==> config.mk <==
export PLATFORM = asap7
export DESIGN_NAME = rx_comma_aligner
export DESIGN_NICKNAME = d
export VERILOG_FILES = /design/src/rtl/rx_comma_aligner.sv
export SDC_FILE = /design/constraint.sdc
export NUM_CORES = 1
export LEC_CHECK = 0
export ABC_AREA = 1
export BUFFER_PORTS_ARGS = -buffer_cell BUFx2_ASAP7_75t_R
export CORE_AREA = 2 2 14 14.2
export CORNER = BC
export DETAILED_ROUTE_END_ITERATION = 8
export DIE_AREA = 0 0 16 16.2
export PLACE_DENSITY = 0.5
export SKIP_CTS_REPAIR_TIMING = 1
export SYNTH_ARGS = -nofsm -noshare
export SYNTH_HDL_FRONTEND = slang
export SYNTH_SLANG_ARGS = --single-unit
export TNS_END_PERCENT = 5
==> constraint.sdc <==
# times in ps, capacitances in fF
create_clock -name clk -period 330 [get_ports clk]
set_clock_uncertainty 10 [all_clocks]
set_input_delay 66 -clock clk [delete_from_list [all_inputs] [get_ports clk]]
set_output_delay 66 -clock clk [all_outputs]
set_load 0.5 [all_outputs]
==> src/rtl/rx_comma_aligner.sv <==
// Receive bit aligner: shifts in the serial line, hunts for K28.5 in either
// disparity, locks the 10-bit boundary and strobes aligned symbols downstream.
module rx_comma_aligner #(
   parameter int LOCK_COMMAS = 2,
   parameter int LOSS_ERRS   = 4
) (
   input  logic       clk,
   input  logic       rst,
   input  logic       enb,
   input  logic       elecIdle,
   input  logic       serialIn,
   output logic [9:0] symOut,
   output logic       symValid,
   output logic       isComma,
   output logic       locked,
   output logic       alignErr
);

   localparam int               SYM_W     = 10;
   localparam logic [SYM_W-1:0] COMMA_RDN = 10'b0011111010;
   localparam logic [SYM_W-1:0] COMMA_RDP = 10'b1100000101;
   localparam logic [3:0]       LAST_BIT  = 4'd9;
   localparam logic [2:0]       LOCK_N    = 3'(LOCK_COMMAS);
   localparam logic [2:0]       LOSS_N    = 3'(LOSS_ERRS);

   localparam logic [1:0] ST_UNLOCKED = 2'd0;
   localparam logic [1:0] ST_CHECK    = 2'd1;
   localparam logic [1:0] ST_LOCKED   = 2'd2;

   logic [SYM_W-1:0] sr_p0;
   logic [SYM_W-1:0] srNxt;
   logic [3:0]       bitCnt;
   logic [3:0]       bitCntNxt;
   logic [2:0]       commaCnt;
   logic [2:0]       commaCntNxt;
   logic [2:0]       errCnt;
   logic [2:0]       errCntNxt;
   logic [2:0]       commaInc;
   logic [2:0]       errInc;
   logic [1:0]       state;
   logic [1:0]       stateNxt;
   logic [SYM_W-1:0] symOutNxt;
   logic             symValidNxt;
   logic             isCommaNxt;
   logic             lockedNxt;
   logic             alignErrNxt;
   logic             commaDet;
   logic             boundary;

   function automatic logic [2:0] satInc(input logic [2:0] cnt, input logic [2:0] lim);
      return (cnt >= lim) ? lim : cnt + 3'd1;
   endfunction

   function automatic logic [3:0] bitWrap(input logic [3:0] cnt);
      return (cnt >= LAST_BIT) ? 4'd0 : cnt + 4'd1;
   endfunction

   // Stage p0: the shift register holds the last ten line bits, newest in bit 0
   assign commaDet = (sr_p0 == COMMA_RDN) || (sr_p0 == COMMA_RDP);
   assign boundary = (bitCnt == 4'd0);
   assign commaInc = satInc(commaCnt, LOCK_N);
   assign errInc   = satInc(errCnt, LOSS_N);

   always_comb begin
      srNxt       = sr_p0;
      bitCntNxt   = bitCnt;
      commaCntNxt = commaCnt;
      errCntNxt   = errCnt;
      stateNxt    = state;
      symOutNxt   = symOut;
      lockedNxt   = locked;
      symValidNxt = 1'b0;
      isCommaNxt  = 1'b0;
      alignErrNxt = 1'b0;

      if (enb) begin
         srNxt = {sr_p0[SYM_W-2:0], serialIn};
      end

      if (elecIdle) begin
         stateNxt    = ST_UNLOCKED;
         lockedNxt   = 1'b0;
         bitCntNxt   = 4'd0;
         commaCntNxt = 3'd0;
         errCntNxt   = 3'd0;
      end else if (enb) begin
         bitCntNxt = bitWrap(bitCnt);
         case (state)
            ST_UNLOCKED: begin
               if (commaDet) begin
                  // The comma's last bit is already in sr; the next bit starts a symbol.
                  bitCntNxt   = 4'd1;
                  commaCntNxt = 3'd1;
                  if (LOCK_COMMAS == 1) begin
                     stateNxt    = ST_LOCKED;
                     lockedNxt   = 1'b1;
                     symOutNxt   = sr_p0;
                     symValidNxt = 1'b1;
                     isCommaNxt  = 1'b1;
                  end else begin
                     stateNxt = ST_CHECK;
                  end
               end
            end

            ST_CHECK: begin
               if (commaDet && boundary) begin
                  commaCntNxt = commaInc;
                  if (commaInc == LOCK_N) begin
                     stateNxt    = ST_LOCKED;
                     lockedNxt   = 1'b1;
                     symOutNxt   = sr_p0;
                     symValidNxt = 1'b1;
                     isCommaNxt  = 1'b1;
                  end
               end else if (commaDet) begin
                  // Off-boundary comma wins over the wrap of bitCnt.
                  bitCntNxt   = 4'd1;
                  commaCntNxt = 3'd1;
               end
            end

            ST_LOCKED: begin
               if (boundary) begin
                  symOutNxt   = sr_p0;
                  symValidNxt = 1'b1;
                  isCommaNxt  = commaDet;
                  if (commaDet) begin
                     errCntNxt = 3'd0;
                  end
               end else if (commaDet) begin
                  alignErrNxt = 1'b1;
                  if (errInc == LOSS_N) begin
                     stateNxt    = ST_UNLOCKED;
                     lockedNxt   = 1'b0;
                     errCntNxt   = 3'd0;
                     commaCntNxt = 3'd0;
                  end else begin
                     errCntNxt = errInc;
                  end
               end
            end

            default: begin
               stateNxt  = ST_UNLOCKED;
               lockedNxt = 1'b0;
            end
         endcase
      end
   end

   // Stage p1: registered symbol, strobes and lock status
   always_ff @(posedge clk or posedge rst) begin
      if (rst) begin
         sr_p0    <= '0;
         bitCnt   <= 4'd0;
         commaCnt <= 3'd0;
         errCnt   <= 3'd0;
         state    <= ST_UNLOCKED;
         symOut   <= '0;
         symValid <= 1'b0;
         isComma  <= 1'b0;
         locked   <= 1'b0;
         alignErr <= 1'b0;
      end else begin
         sr_p0    <= srNxt;
         bitCnt   <= bitCntNxt;
         commaCnt <= commaCntNxt;
         errCnt   <= errCntNxt;
         state    <= stateNxt;
         symOut   <= symOutNxt;
         symValid <= symValidNxt;
         isComma  <= isCommaNxt;
         locked   <= lockedNxt;
         alignErr <= alignErrNxt;
      end
   end

endmodule

# Yosys cells after proc, flatten, opt, wreduce, memory -nomap -nowiden
# Cells that the tools add are included.
[word_totals]
regBits = 36
inputBits = 5
out_inout_bits = 14
word_cells = 106
[classes]
add_sub_neg = 3
n_lt_le_gt_ge = 3
eq_ne = 16
n_mux = 59
n_bitwise = 1
n_reduce_logical = 14
[ops]
columns = ["op", "n"]
rows = [
  ["3-bit 2-to-1 mux", 16],
  ["10-bit 2-to-1 mux", 3],
  ["1-bit 2-to-1 mux", 20],
  ["4-bit 2-to-1 mux", 5],
  ["10-bit one-hot mux with 2 select lines", 1],
  ["3-bit != test, second input constant", 6],
  ["2-bit 2-to-1 mux", 8],
  ["7-bit AND reduction", 2],
  ["10-bit equality test, second input constant", 1],
  ["10-bit by 8-bit equality test with 1-bit output, second input constant", 1],
  ["3-bit one-hot mux with 3 select lines", 1],
  ["2-bit != test, second input constant", 4],
  ["4-bit one-hot mux with 2 select lines", 1],
  ["2-bit nonzero test", 4],
  ["3-bit by 1-bit adder with 3-bit output, second input constant", 2],
  ["2-bit one-hot mux with 3 select lines", 1],
  ["6-bit AND reduction", 1],
  ["5-bit AND reduction", 1],
  ["4-bit by 1-bit adder with 4-bit output, second input constant", 1],
  ["4-bit >= comparator, second input constant", 1],
  ["4-bit logical NOT", 1],
  ["1-bit one-hot mux with 2 select lines", 2],
  ["4-bit nonzero test", 1],
  ["3-bit by 2-bit equality test with 1-bit output, second input constant", 1],
  ["11 further kinds", 11],
]

# Longest topological paths before layout
# Gate-level depths: netlist (run 1).
[depth]
ltp_word = 9
depth_mapped = 11
ltp_nobuf = 9

# Worst setup path before layout (run 1)
# Ideal clock, no wire load.
[synth_path]
kind = "flip-flop to flip-flop"
from = "reg sr_p0[1]"
to = "reg symOut[4]"
setup_time_ps = 15.0
arrival_ps = 188.1
required_time_ps = 305.0
path_slack_ps = 116.9
path_stages_with_launch = 11
n_path_buf = 1
synth_period_minus_slack_ps = 213.1
path_cell_list = "DFFASRHQNx1 > NAND2x1 > NOR2x1 > NAND2x1 > NOR2x2 > OAI21x1 > NOR2x1 > AOI21x1 > BUFx6f > OAI21x1 > NAND2x2"
[synth_via]
elab_chain_len = 5
elab_cells_between_ends = 6
classes_between = "3 x eq/ne; 3 x reduce/logical"
[synth_rtl]
columns = ["element", "line_no", "rtl"]
rows = [
  ["start: declaration", "30", "logic [SYM_W-1:0] sr_p0;"],
  ["start signal: assignment", "166", "sr_p0 <= srNxt;"],
  ["10-bit by 8-bit equality test with 1-bit output / 10-bit equality test (equally long branches)", "59", "assign commaDet = (sr_p0 == COMMA_RDN) || (sr_p0 == COMMA_RDP);"],
  ["1-bit logical OR (*)", "59", ""],
  ["1-bit logical AND (*)", "107", "if (commaDet && boundary) begin"],
  ["2-bit != test (no line) (*)", "n/a", ""],
  ["6-bit AND reduction (no line) (*)", "n/a", ""],
  ["end signal: assignment", "171", "symOut <= symOutNxt;"],
  ["end: declaration", "12", "output logic [9:0] symOut,"],
]
# Mark *: on every way between the ends. The rest lies on a longest branch, timed or not.
# A chain may end at the register's enable or synchronous reset.

# Final worst setup path (run 1)
[layout_path]
from = "reg sr_p0[7]"
to = "reg symOut[3]"
# Same word-level chain as after synthesis.

==> results of run 1 <==
flip-flops by register name, indices dropped and copies added, names as in the netlist:
signal / flops
symValid: 1
state: 2
commaCnt: 3
sr_p0: 10
symOut: 10
isComma: 1
locked: 1
errCnt: 2
bitCnt: 4
alignErr: 1
layout make-up:
class                   instances  area (µm²)  area share
multi-input cells             169       18.41      0.4543
well taps                      88       2.566     0.06331
clock inverters                 1     0.07290    0.001799
inverters                      45       2.041     0.05036
repair buffers                 22       1.720     0.04245
clock buffers                   7      0.9185     0.02266
tie cells                      35       1.531     0.03777
flip-flops and latches         35       13.27      0.3273
through the flow:
step / cell area, µm² / total power [mW]
finish: 40.53 / 0.5744
global route: 40.53 / 0.6014
CTS: 40.53 / 0.5808
detailed placement: 39.54 / 0.4508
global placement: 39.40 / 0.4496
floorplan: 36.44 / 0.4139
path summary, 6_finish.rpt:
kind	startpoint	endpoint	slack (ps)
max in group asynchronous	rst	sr_p0[2]	248
hold / removal	serialIn	sr_p0[0]	24
setup reg to reg	sr_p0[7]	symOut[3]	76
setup / recovery	sr_p0[7]	symOut[3]	76
min in group asynchronous	rst	bitCnt[3]	38
hold reg to reg	locked	locked	36
critical path, stage by stage (launching register included):
cell         delay, ps
DFFASRHQNx1         58
NOR2x1              22
INVx1               10
NOR2x1              10
NAND2x1             11
AOI21x1             15
NAND3x1             15
AOI21x1             43
BUFx6f              28
NAND2x2              9
NAND2x2              7
metal layers:
metal / wire, µm / up-vias / global-route usage
M7: 0 / - / 0
M6: 0 / 0 / 0
M5: 14 / 0 / 0.009346
M4: 42 / 14 / 0.01327
M3: 287 / 71 / 0.05623
M2: 279 / 1268 / 0.07302
M1: - / 889 / -
cell families (layout without fill, tap and decap cells):
group | Yosys count | count (layout) | synth area share
AOI/OAI and AO/OA | 56 | 56 | 0.1719
xor gates and xnor gates | 1 | 1 | 0.004589
buffers and inverters | 56 | 75 | 0.09220
DFF | 35 | 35 | 0.3796
other | 1 | 35 | 0.001252
and+or+nand+nor | 112 | 112 | 0.3504
cells in the mapped netlist (2+ instances only):
library cell  instances  area (µm²)
OAI21x1              21       2.449
AOI21x1               9       1.050
NOR2x1               32       2.799
BUFx2                 5      0.3645
OAI22x1               2      0.2916
NAND3x1               9       1.443
DFFASRHQNx1          35       13.27
BUFx4f                2      0.2333
INVx1                42       1.837
NAND2x1              20       1.750
NOR2x2                2      0.2916
AND2x4                2      0.2916
NAND2x2              22       3.208
AND3x1               12       1.050
BUFx3                 2      0.1750
AO21x1               19       1.662
INVx2                 2      0.1166
OA21x2                4      0.4082
AND2x2                4      0.3499
AND4x1                5      0.5103
power by group:
part / internal [mW] / switching (mW) / leakage [nW]
Combinational: 0.0956 / 0.148 / 15.2
Clock: 0.0717 / 0.0590 / 0.810
Sequential: 0.165 / 0.0343 / 3.69
Total: 0.333 / 0.242 / 19.7
==> impl_metrics.csv, run 1 <==
group,metric,value,unit
drt,postRouteAntennaNets,0,
drt,drt_iter0_markers,63,
setup_path,critPathKind,"register to register",
floorplan,die_area,259.2,µm²
cts,cts-buffers-inserted,5,
sta,rsz0062_at_grt,"false",
floorplan,coreArea,141.8,µm²
cts,htreeDepth,2,
drt,via_count,2242,
sta,worst_pin_slew,91.11,ps
layout,fillers,670,
cts,cts_tree,"built",
cts,clock_latency,42,ps
placement,gp_congestion,0.5198,
cts,path_clk_slew,18,ps
sta,fmax,3.934,GHz
logic_synthesis,synthArstFlopShare,1.000,
power,leakage,19.67,nW
hold_path,min_path_type,"input port to register",
layout,fin_util,0.2859,
global_routing,first_global_vias,2102,
sta,slew_headroom,0.7153,
setup_path,required,350,ps
global_routing,grt_max_degree,36,
layout,final_nets,318,
sta,period_minus_slack,254.2,ps
logic_synthesis,yosys_most_used_dff,"DFFASRHQNx1",
cts,clockBufferDepth,2,
layout,final_cell_mix,"INVx1, DFFASRHQNx1, TIEHIx1",
layout,stdcell_count,402,
floorplan,die-width,16,µm
cts,root_buffer,"BUFx4",
global_routing,grt_usage,0.03110,
sta,setup_tns,0,ps
logic_synthesis,ys_seq_area_frac,0.3796,
cts,cts_num_sinks,35,
logic_synthesis,syn_area_per_cell,0.1339,µm²
logic_synthesis,synthCells,261,
sta,hold_violations,0,
floorplan,initial_core_util,0.2465,
drt,drcViolationCount,0,
floorplan,fp.dieH,16.20,µm
sta,slew_viol_final,0,
drt,wl_per_cell,1.550,µm
floorplan,num_io_pins,19,
logic_synthesis,yosys_register_bits,35,
drt,first_pass_iters,2,
layout,num_antenna_cells,0,
setup_path,path_max_fanout,6,
global_routing,grt_pass1_wl,1.050,mm
status,status,"finished, final reports clean",
power,power_density,14170,mW/mm²
global_routing,gr-total-overflow,0,
setup_path,crit_path_end_kind,"register",
drt,drt-total-wl,623,µm
layout,syn2layout_area_growth,15.98,%
sta,fin_ws,75.83,ps
drt,via_per_inst,5.577,
setup_path,worst_r2r_path_depth,10,
setup_path,crit_arrival,274,ps
setup_path,cp-start-kind,"register",
placement,placedCellCount,394,
layout,drive_gt1_frac,0.2229,
placement,place_hpwl,478.6,µm
logic_synthesis,yosys_warnings,1,
logic_synthesis,synth_cell_type_count,30,
sta,final-setup-viol-count,0,
power,ir_drop,2.362,mV
logic_synthesis,syn-cell-area,34.95,µm²
placement,pre_cts_ws,77.58,ps
hold_path,min_path_cells,2,
placement,numPortBuffers,18,
job,drv_cap,0,
floorplan,rows,44,
sta,finalHoldWorstSlack,23.87,ps
sta,min_period_over_period,0.7702,
layout,final_common_cell,"INVx1",
No activity file was read; power rests on OpenSTA's default activity.
==> inputs of run 2 (changes only) <==
- clock period: 330 -> 240 ps (I/O delays scaled with it)
==> impl_metrics.csv, run 2 (synthesis gave the netlist of run 1 again) <==
group,metric,value,unit
sta,hold_violations,0,
status,status,"finished, final reports clean",
placement,numPortBuffers,18,
drt,drt-m2-wl,277,µm
drt,dr.max_layer_used,"M5",
sta,setup_tns,0,ps
drt,m3_length,298,µm
power,ir_drop,4.360,mV
drt,dr_wl_m4,36,µm
drt,first_pass_iters,4,
floorplan,fp.dieH,16.20,µm
hold_path,min_path_type,"input port to register",
layout,drive_gt1_frac,0.2561,
layout,syn2layout_area_growth,20.11,%
drt,drt_iter0_markers,26,
sta,final-setup-viol-count,0,
cts,cts_num_sinks,35,
sta,rsz0062_at_grt,"false",
power,p_total,841.8,µW
setup_path,crit_arrival,245,ps
layout,fin_util,0.2961,
power,power_density,20050,mW/mm²
floorplan,die-width,16,µm
setup_path,required,258,ps
global_routing,grt_pass1_wl,1.055,mm
floorplan,die_area,259.2,µm²
global_routing,first_global_vias,2212,
layout,final_cell_mix,"INVx1, DFFASRHQNx1, TIEHIx1",
cts,cts_tree,"built",
setup_path,critPathKind,"register to register",
sta,min_period_over_period,0.9443,
sta,finalHoldWorstSlack,7.007,ps
cts,clock_latency,42,ps
cts,root_buffer,"BUFx4",
drt,wl_per_cell,1.500,µm
floorplan,coreArea,141.8,µm²
sta,worst_pin_slew,86.78,ps
drt,postRouteAntennaNets,0,
global_routing,grt_max_degree,36,
drt,via_count,2191,
placement,gp_congestion,0.4978,
cts,clockBufferDepth,2,
global_routing,grt_usage,0.03112,
setup_path,cp-start-kind,"register",
floorplan,initial_core_util,0.2465,
cts,cts-buffers-inserted,5,
sta,slew_headroom,0.7288,
setup_path,cp_slowest_stage_delay,57,ps
sta,slew_viol_final,0,
setup_path,crit_path_end_kind,"register",
setup_path,slowest_stage,"DFFASRHQNx1",
power,leakage,21.33,nW
sta,period_minus_slack,226.6,ps
cts,htreeDepth,2,
layout,final_nets,332,
drt,drcViolationCount,0,
setup_path,cp_top_family,"simple AND/OR/NAND/NOR gates",
setup_path,path_max_fanout,10,
layout,num_antenna_cells,0,
cts,path_clk_slew,17,ps
setup_path,crit_chain,"NAND2x1, INVx1, NAND2x1, NOR2x2, OAI21x1, NOR2x1, AOI21x1, BUFx3, OAI21x1, NAND2x2",
layout,fillers,713,
layout,top_regs,"sr_p0 x10, symOut x10, bitCnt x4",
drt,drt-total-wl,624,µm
global_routing,gr-total-overflow,0,
floorplan,num_io_pins,19,
sta,fmax,4.413,GHz
job,drv_cap,0,
floorplan,rows,44,
layout,final_common_cell,"INVx1",
drt,via_per_inst,5.267,
setup_path,cp_num_buf_inv,2,
placement,place_hpwl,504.7,µm
-- run 2: cell type report --
cell class	count	area (µm²)	area share
sequential	35	13.27	0.3161
timing repair buffer	36	2.945	0.07016
multi-input combinational	169	18.41	0.4387
clock buffer	8	1.210	0.02883
tap	88	2.566	0.06113
tie	35	1.531	0.03647
inverter	45	2.041	0.04863
-- run 2: worst paths after layout --
check / start / slack (ps) / depth (start not counted) / endpoint
worst min-delay path: serialIn / 7 / 2 / sr_p0[0]
max in group asynchronous: rst / 177 / 3 / symOut[0]
worst max-delay path: sr_p0[6] / 13 / 10 / symOut[1]
worst max register to register: sr_p0[6] / 13 / 10 / symOut[1]
min in group asynchronous: rst / 20 / 3 / symOut[5]
worst min register to register: commaCnt[2] / 36 / 2 / commaCnt[2]
-- run 2: stage by stage --
| stage | setup slack (ps) | instances | area, µm² |
|---|---|---|---|
| floorplan | 26.94 | 295 | 36.44 |
| global placement | 19.41 | 408 | 40.77 |
| detailed placement | 16.10 | 408 | 40.77 |
| CTS | 13.25 | 416 | 41.98 |
| global route | 4.598 | 416 | 41.98 |
| finish | 13.38 | 416 | 41.98 |
-- run 2: power breakdown --
part	internal [mW]	switching [mW]	total, mW	leakage, nW
combinational	0.147	0.223	0.369	16.6
sequential	0.227	0.0329	0.260	3.69
clock	0.134	0.0786	0.212	1.07
total	0.508	0.334	0.842	21.3
-- run 2: layer usage --
metal,vias up,GRT usage
M5,0,0.007632
M7,-,0
M3,47,0.06223
M6,0,0
M1,917,-
M2,1214,0.06756
M4,13,0.01341
==> inputs of run 3 (changes only) <==
- CORE_AREA: 2 2 14 14.2 -> 2 2 12.1 12.3
- DIE_AREA: 0 0 16 16.2 -> 0 0 14.1 14.3
- PLACE_DENSITY: 0.5 -> 0.62
==> impl_metrics.csv, run 3 (synthesis gave the netlist of run 1 again) <==
group,metric,value,unit
floorplan,die-width,14.10,µm
setup_path,crit_path_end_kind,"register",
setup_path,cp-start-kind,"register",
cts,htreeDepth,2,
global_routing,top_usage_layer,"M2",
cts,clockBufferDepth,2,
global_routing,use_m4,0.01601,
hold_path,hold_path_end,"sr_p0[0]",
setup_path,worst_r2r_path_depth,10,
drt,drt_iter0_markers,33,
status,status,"finished, final reports clean",
layout,final_common_cell,"INVx1",
setup_path,rrSetupSlack,11,ps
placement,numPortBuffers,18,
global_routing,gr-total-overflow,0,
global_routing,grt_max_degree,36,
layout,final_cell_mix,"INVx1, DFFASRHQNx1, TIEHIx1",
setup_path,rr_startpoint,"sr_p0[3]",
global_routing,grt_pass1_wl,1.005,mm
power,combinationalPowerShare,0.465,
power,ir_drop,5.689,mV
layout,fin_util,0.4080,
sta,slew_viol_final,0,
cts,cts_tree,"built",
layout,fillers,502,
drt,drt-total-wl,586,µm
hold_path,min_path_type,"input port to register",
floorplan,die_area,201.6,µm²
layout,drive_gt1_frac,0.2492,
global_routing,grt_use_m2,0.08440,
floorplan,coreArea,100.3,µm²
power,intPower,447.4,µW
hold_path,min_path_cells,2,
sta,worst_pin_slew,82.81,ps
setup_path,crit_arrival,246,ps
power,sw_frac_of_total,0.4263,
cts,root_buffer,"BUFx2",
power,power_density,19050,mW/mm²
setup_path,critPathKind,"register to register",
cts,clock_latency,39,ps
job,drv_cap,0,
sta,period_minus_slack,229.4,ps
sta,finalHoldWorstSlack,8.575,ps
hold_path,hold_path_startpoint,"serialIn",
layout,top_regs,"sr_p0 x10, symOut x10, bitCnt x4",
drt,postRouteAntennaNets,0,
sta,slew_headroom,0.7412,
floorplan,rows,37,
power,leakage,20.61,nW
cts,path_clk_slew,24,ps
power,sequentialPowerShare,0.337,
sta,min_period_over_period,0.9557,
sta,final-setup-viol-count,0,
placement,place_hpwl,473,µm
layout,final_nets,329,
drt,wl_per_cell,1.469,µm
sta,rsz0062_at_grt,"false",
sta,setup_tns,0,ps
floorplan,initial_core_util,0.3483,
drt,via_count,2247,
setup_path,required,257,ps
cts,cts_num_sinks,35,
drt,drcViolationCount,0,
global_routing,grt_usage,0.03744,
drt,via_per_inst,5.632,
floorplan,num_io_pins,19,
placement,gp_congestion,0.5398,
setup_path,path_max_fanout,10,
cts,cts-buffers-inserted,5,
layout,num_antenna_cells,0,
layout,syn2layout_area_growth,17.15,%
sta,fmax,4.360,GHz
floorplan,fp.dieH,14.30,µm
drt,first_pass_iters,2,
sta,hold_violations,0,
setup_path,r2r-end,"symOut[3]",
power,p_sw,332.4,µW
global_routing,first_global_vias,2181,
power,p_clk_frac,0.198,
global_routing,grt_use_m3,0.07353,
run 3: changes by cell type in the layout (fill, tap and decap cells not counted):
cell	before	now
INVx3	0	1
BUFx3	17	14
BUFx4	5	0
BUFx12	3	1
BUFx8	0	1
BUFx2	18	23
run 3: how the worst max path moves through the flow:
stage | slack, ps | cells after the start | endpoint | startpoint
global route | 1 | 10 | symOut[3] | sr_p0[3]
global placement | 14 | 9 | symOut[3] | sr_p0[5]
floorplan | 27 | 10 | symOut[4] | sr_p0[1]
finish | 11 | 10 | symOut[3] | sr_p0[3]
CTS | 9 | 9 | symOut[5] | sr_p0[5]
detailed placement | 12 | 9 | symOut[1] | sr_p0[5]
run 3: power groups by stage:
stage	sequential, mW	clock (mW)	combinational [mW]
after floorplan	0.262	0	0.308
after global placement	0.269	0	0.358
after detailed placement	0.269	0	0.360
after CTS	0.264	0.158	0.361
after global routing	0.266	0.165	0.384
final	0.263	0.154	0.363
run 3: layout make-up:
class	instances	area, µm²	share of cell area
repair buffers	33	2.683	0.06553
clock buffers	7	0.7727	0.01887
flip-flops and latches	35	13.27	0.3241
inverters	45	2.041	0.04986
multi-input cells	169	18.41	0.4498
tie cells	35	1.531	0.03739
clock inverters	1	0.07290	0.001781
well taps	74	2.158	0.05271
run 3: metal layers:
metal | part of all wire | wire length (µm) | vias to the layer above
M1 | - | - | 911
M3 | 0.50 | 294 | 56
M6 | 0 | 0 | 0
M4 | 0.063 | 37 | 17
M7 | 0 | 0 | -
M2 | 0.42 | 246 | 1263
M5 | 0.014 | 8 | 0
run 3: critical path, stage by stage (launching register included):
cell and delay [ps]:
DFFASRHQNx1 62, NAND2x1 22, NOR2x1 11, NAND2x1 13, NOR2x2 12, OAI21x1 15
NOR2x1 10, AOI21x1 10, BUFx3 23, OAI21x1 13, NAND2x2 10
run 3: through the flow:
stage	instance area [µm²]	setup slack, ps	cells	total power, mW
4_1_cts	40.68	9.192	396	0.7831
5_1_grt	40.94	1.439	399	0.8148
6_report	40.94	10.64	399	0.7798
3_5_place_dp	39.83	12.10	388	0.6294
2_1_floorplan	36.44	26.94	295	0.5691
3_3_place_gp	39.83	14.05	388	0.6266
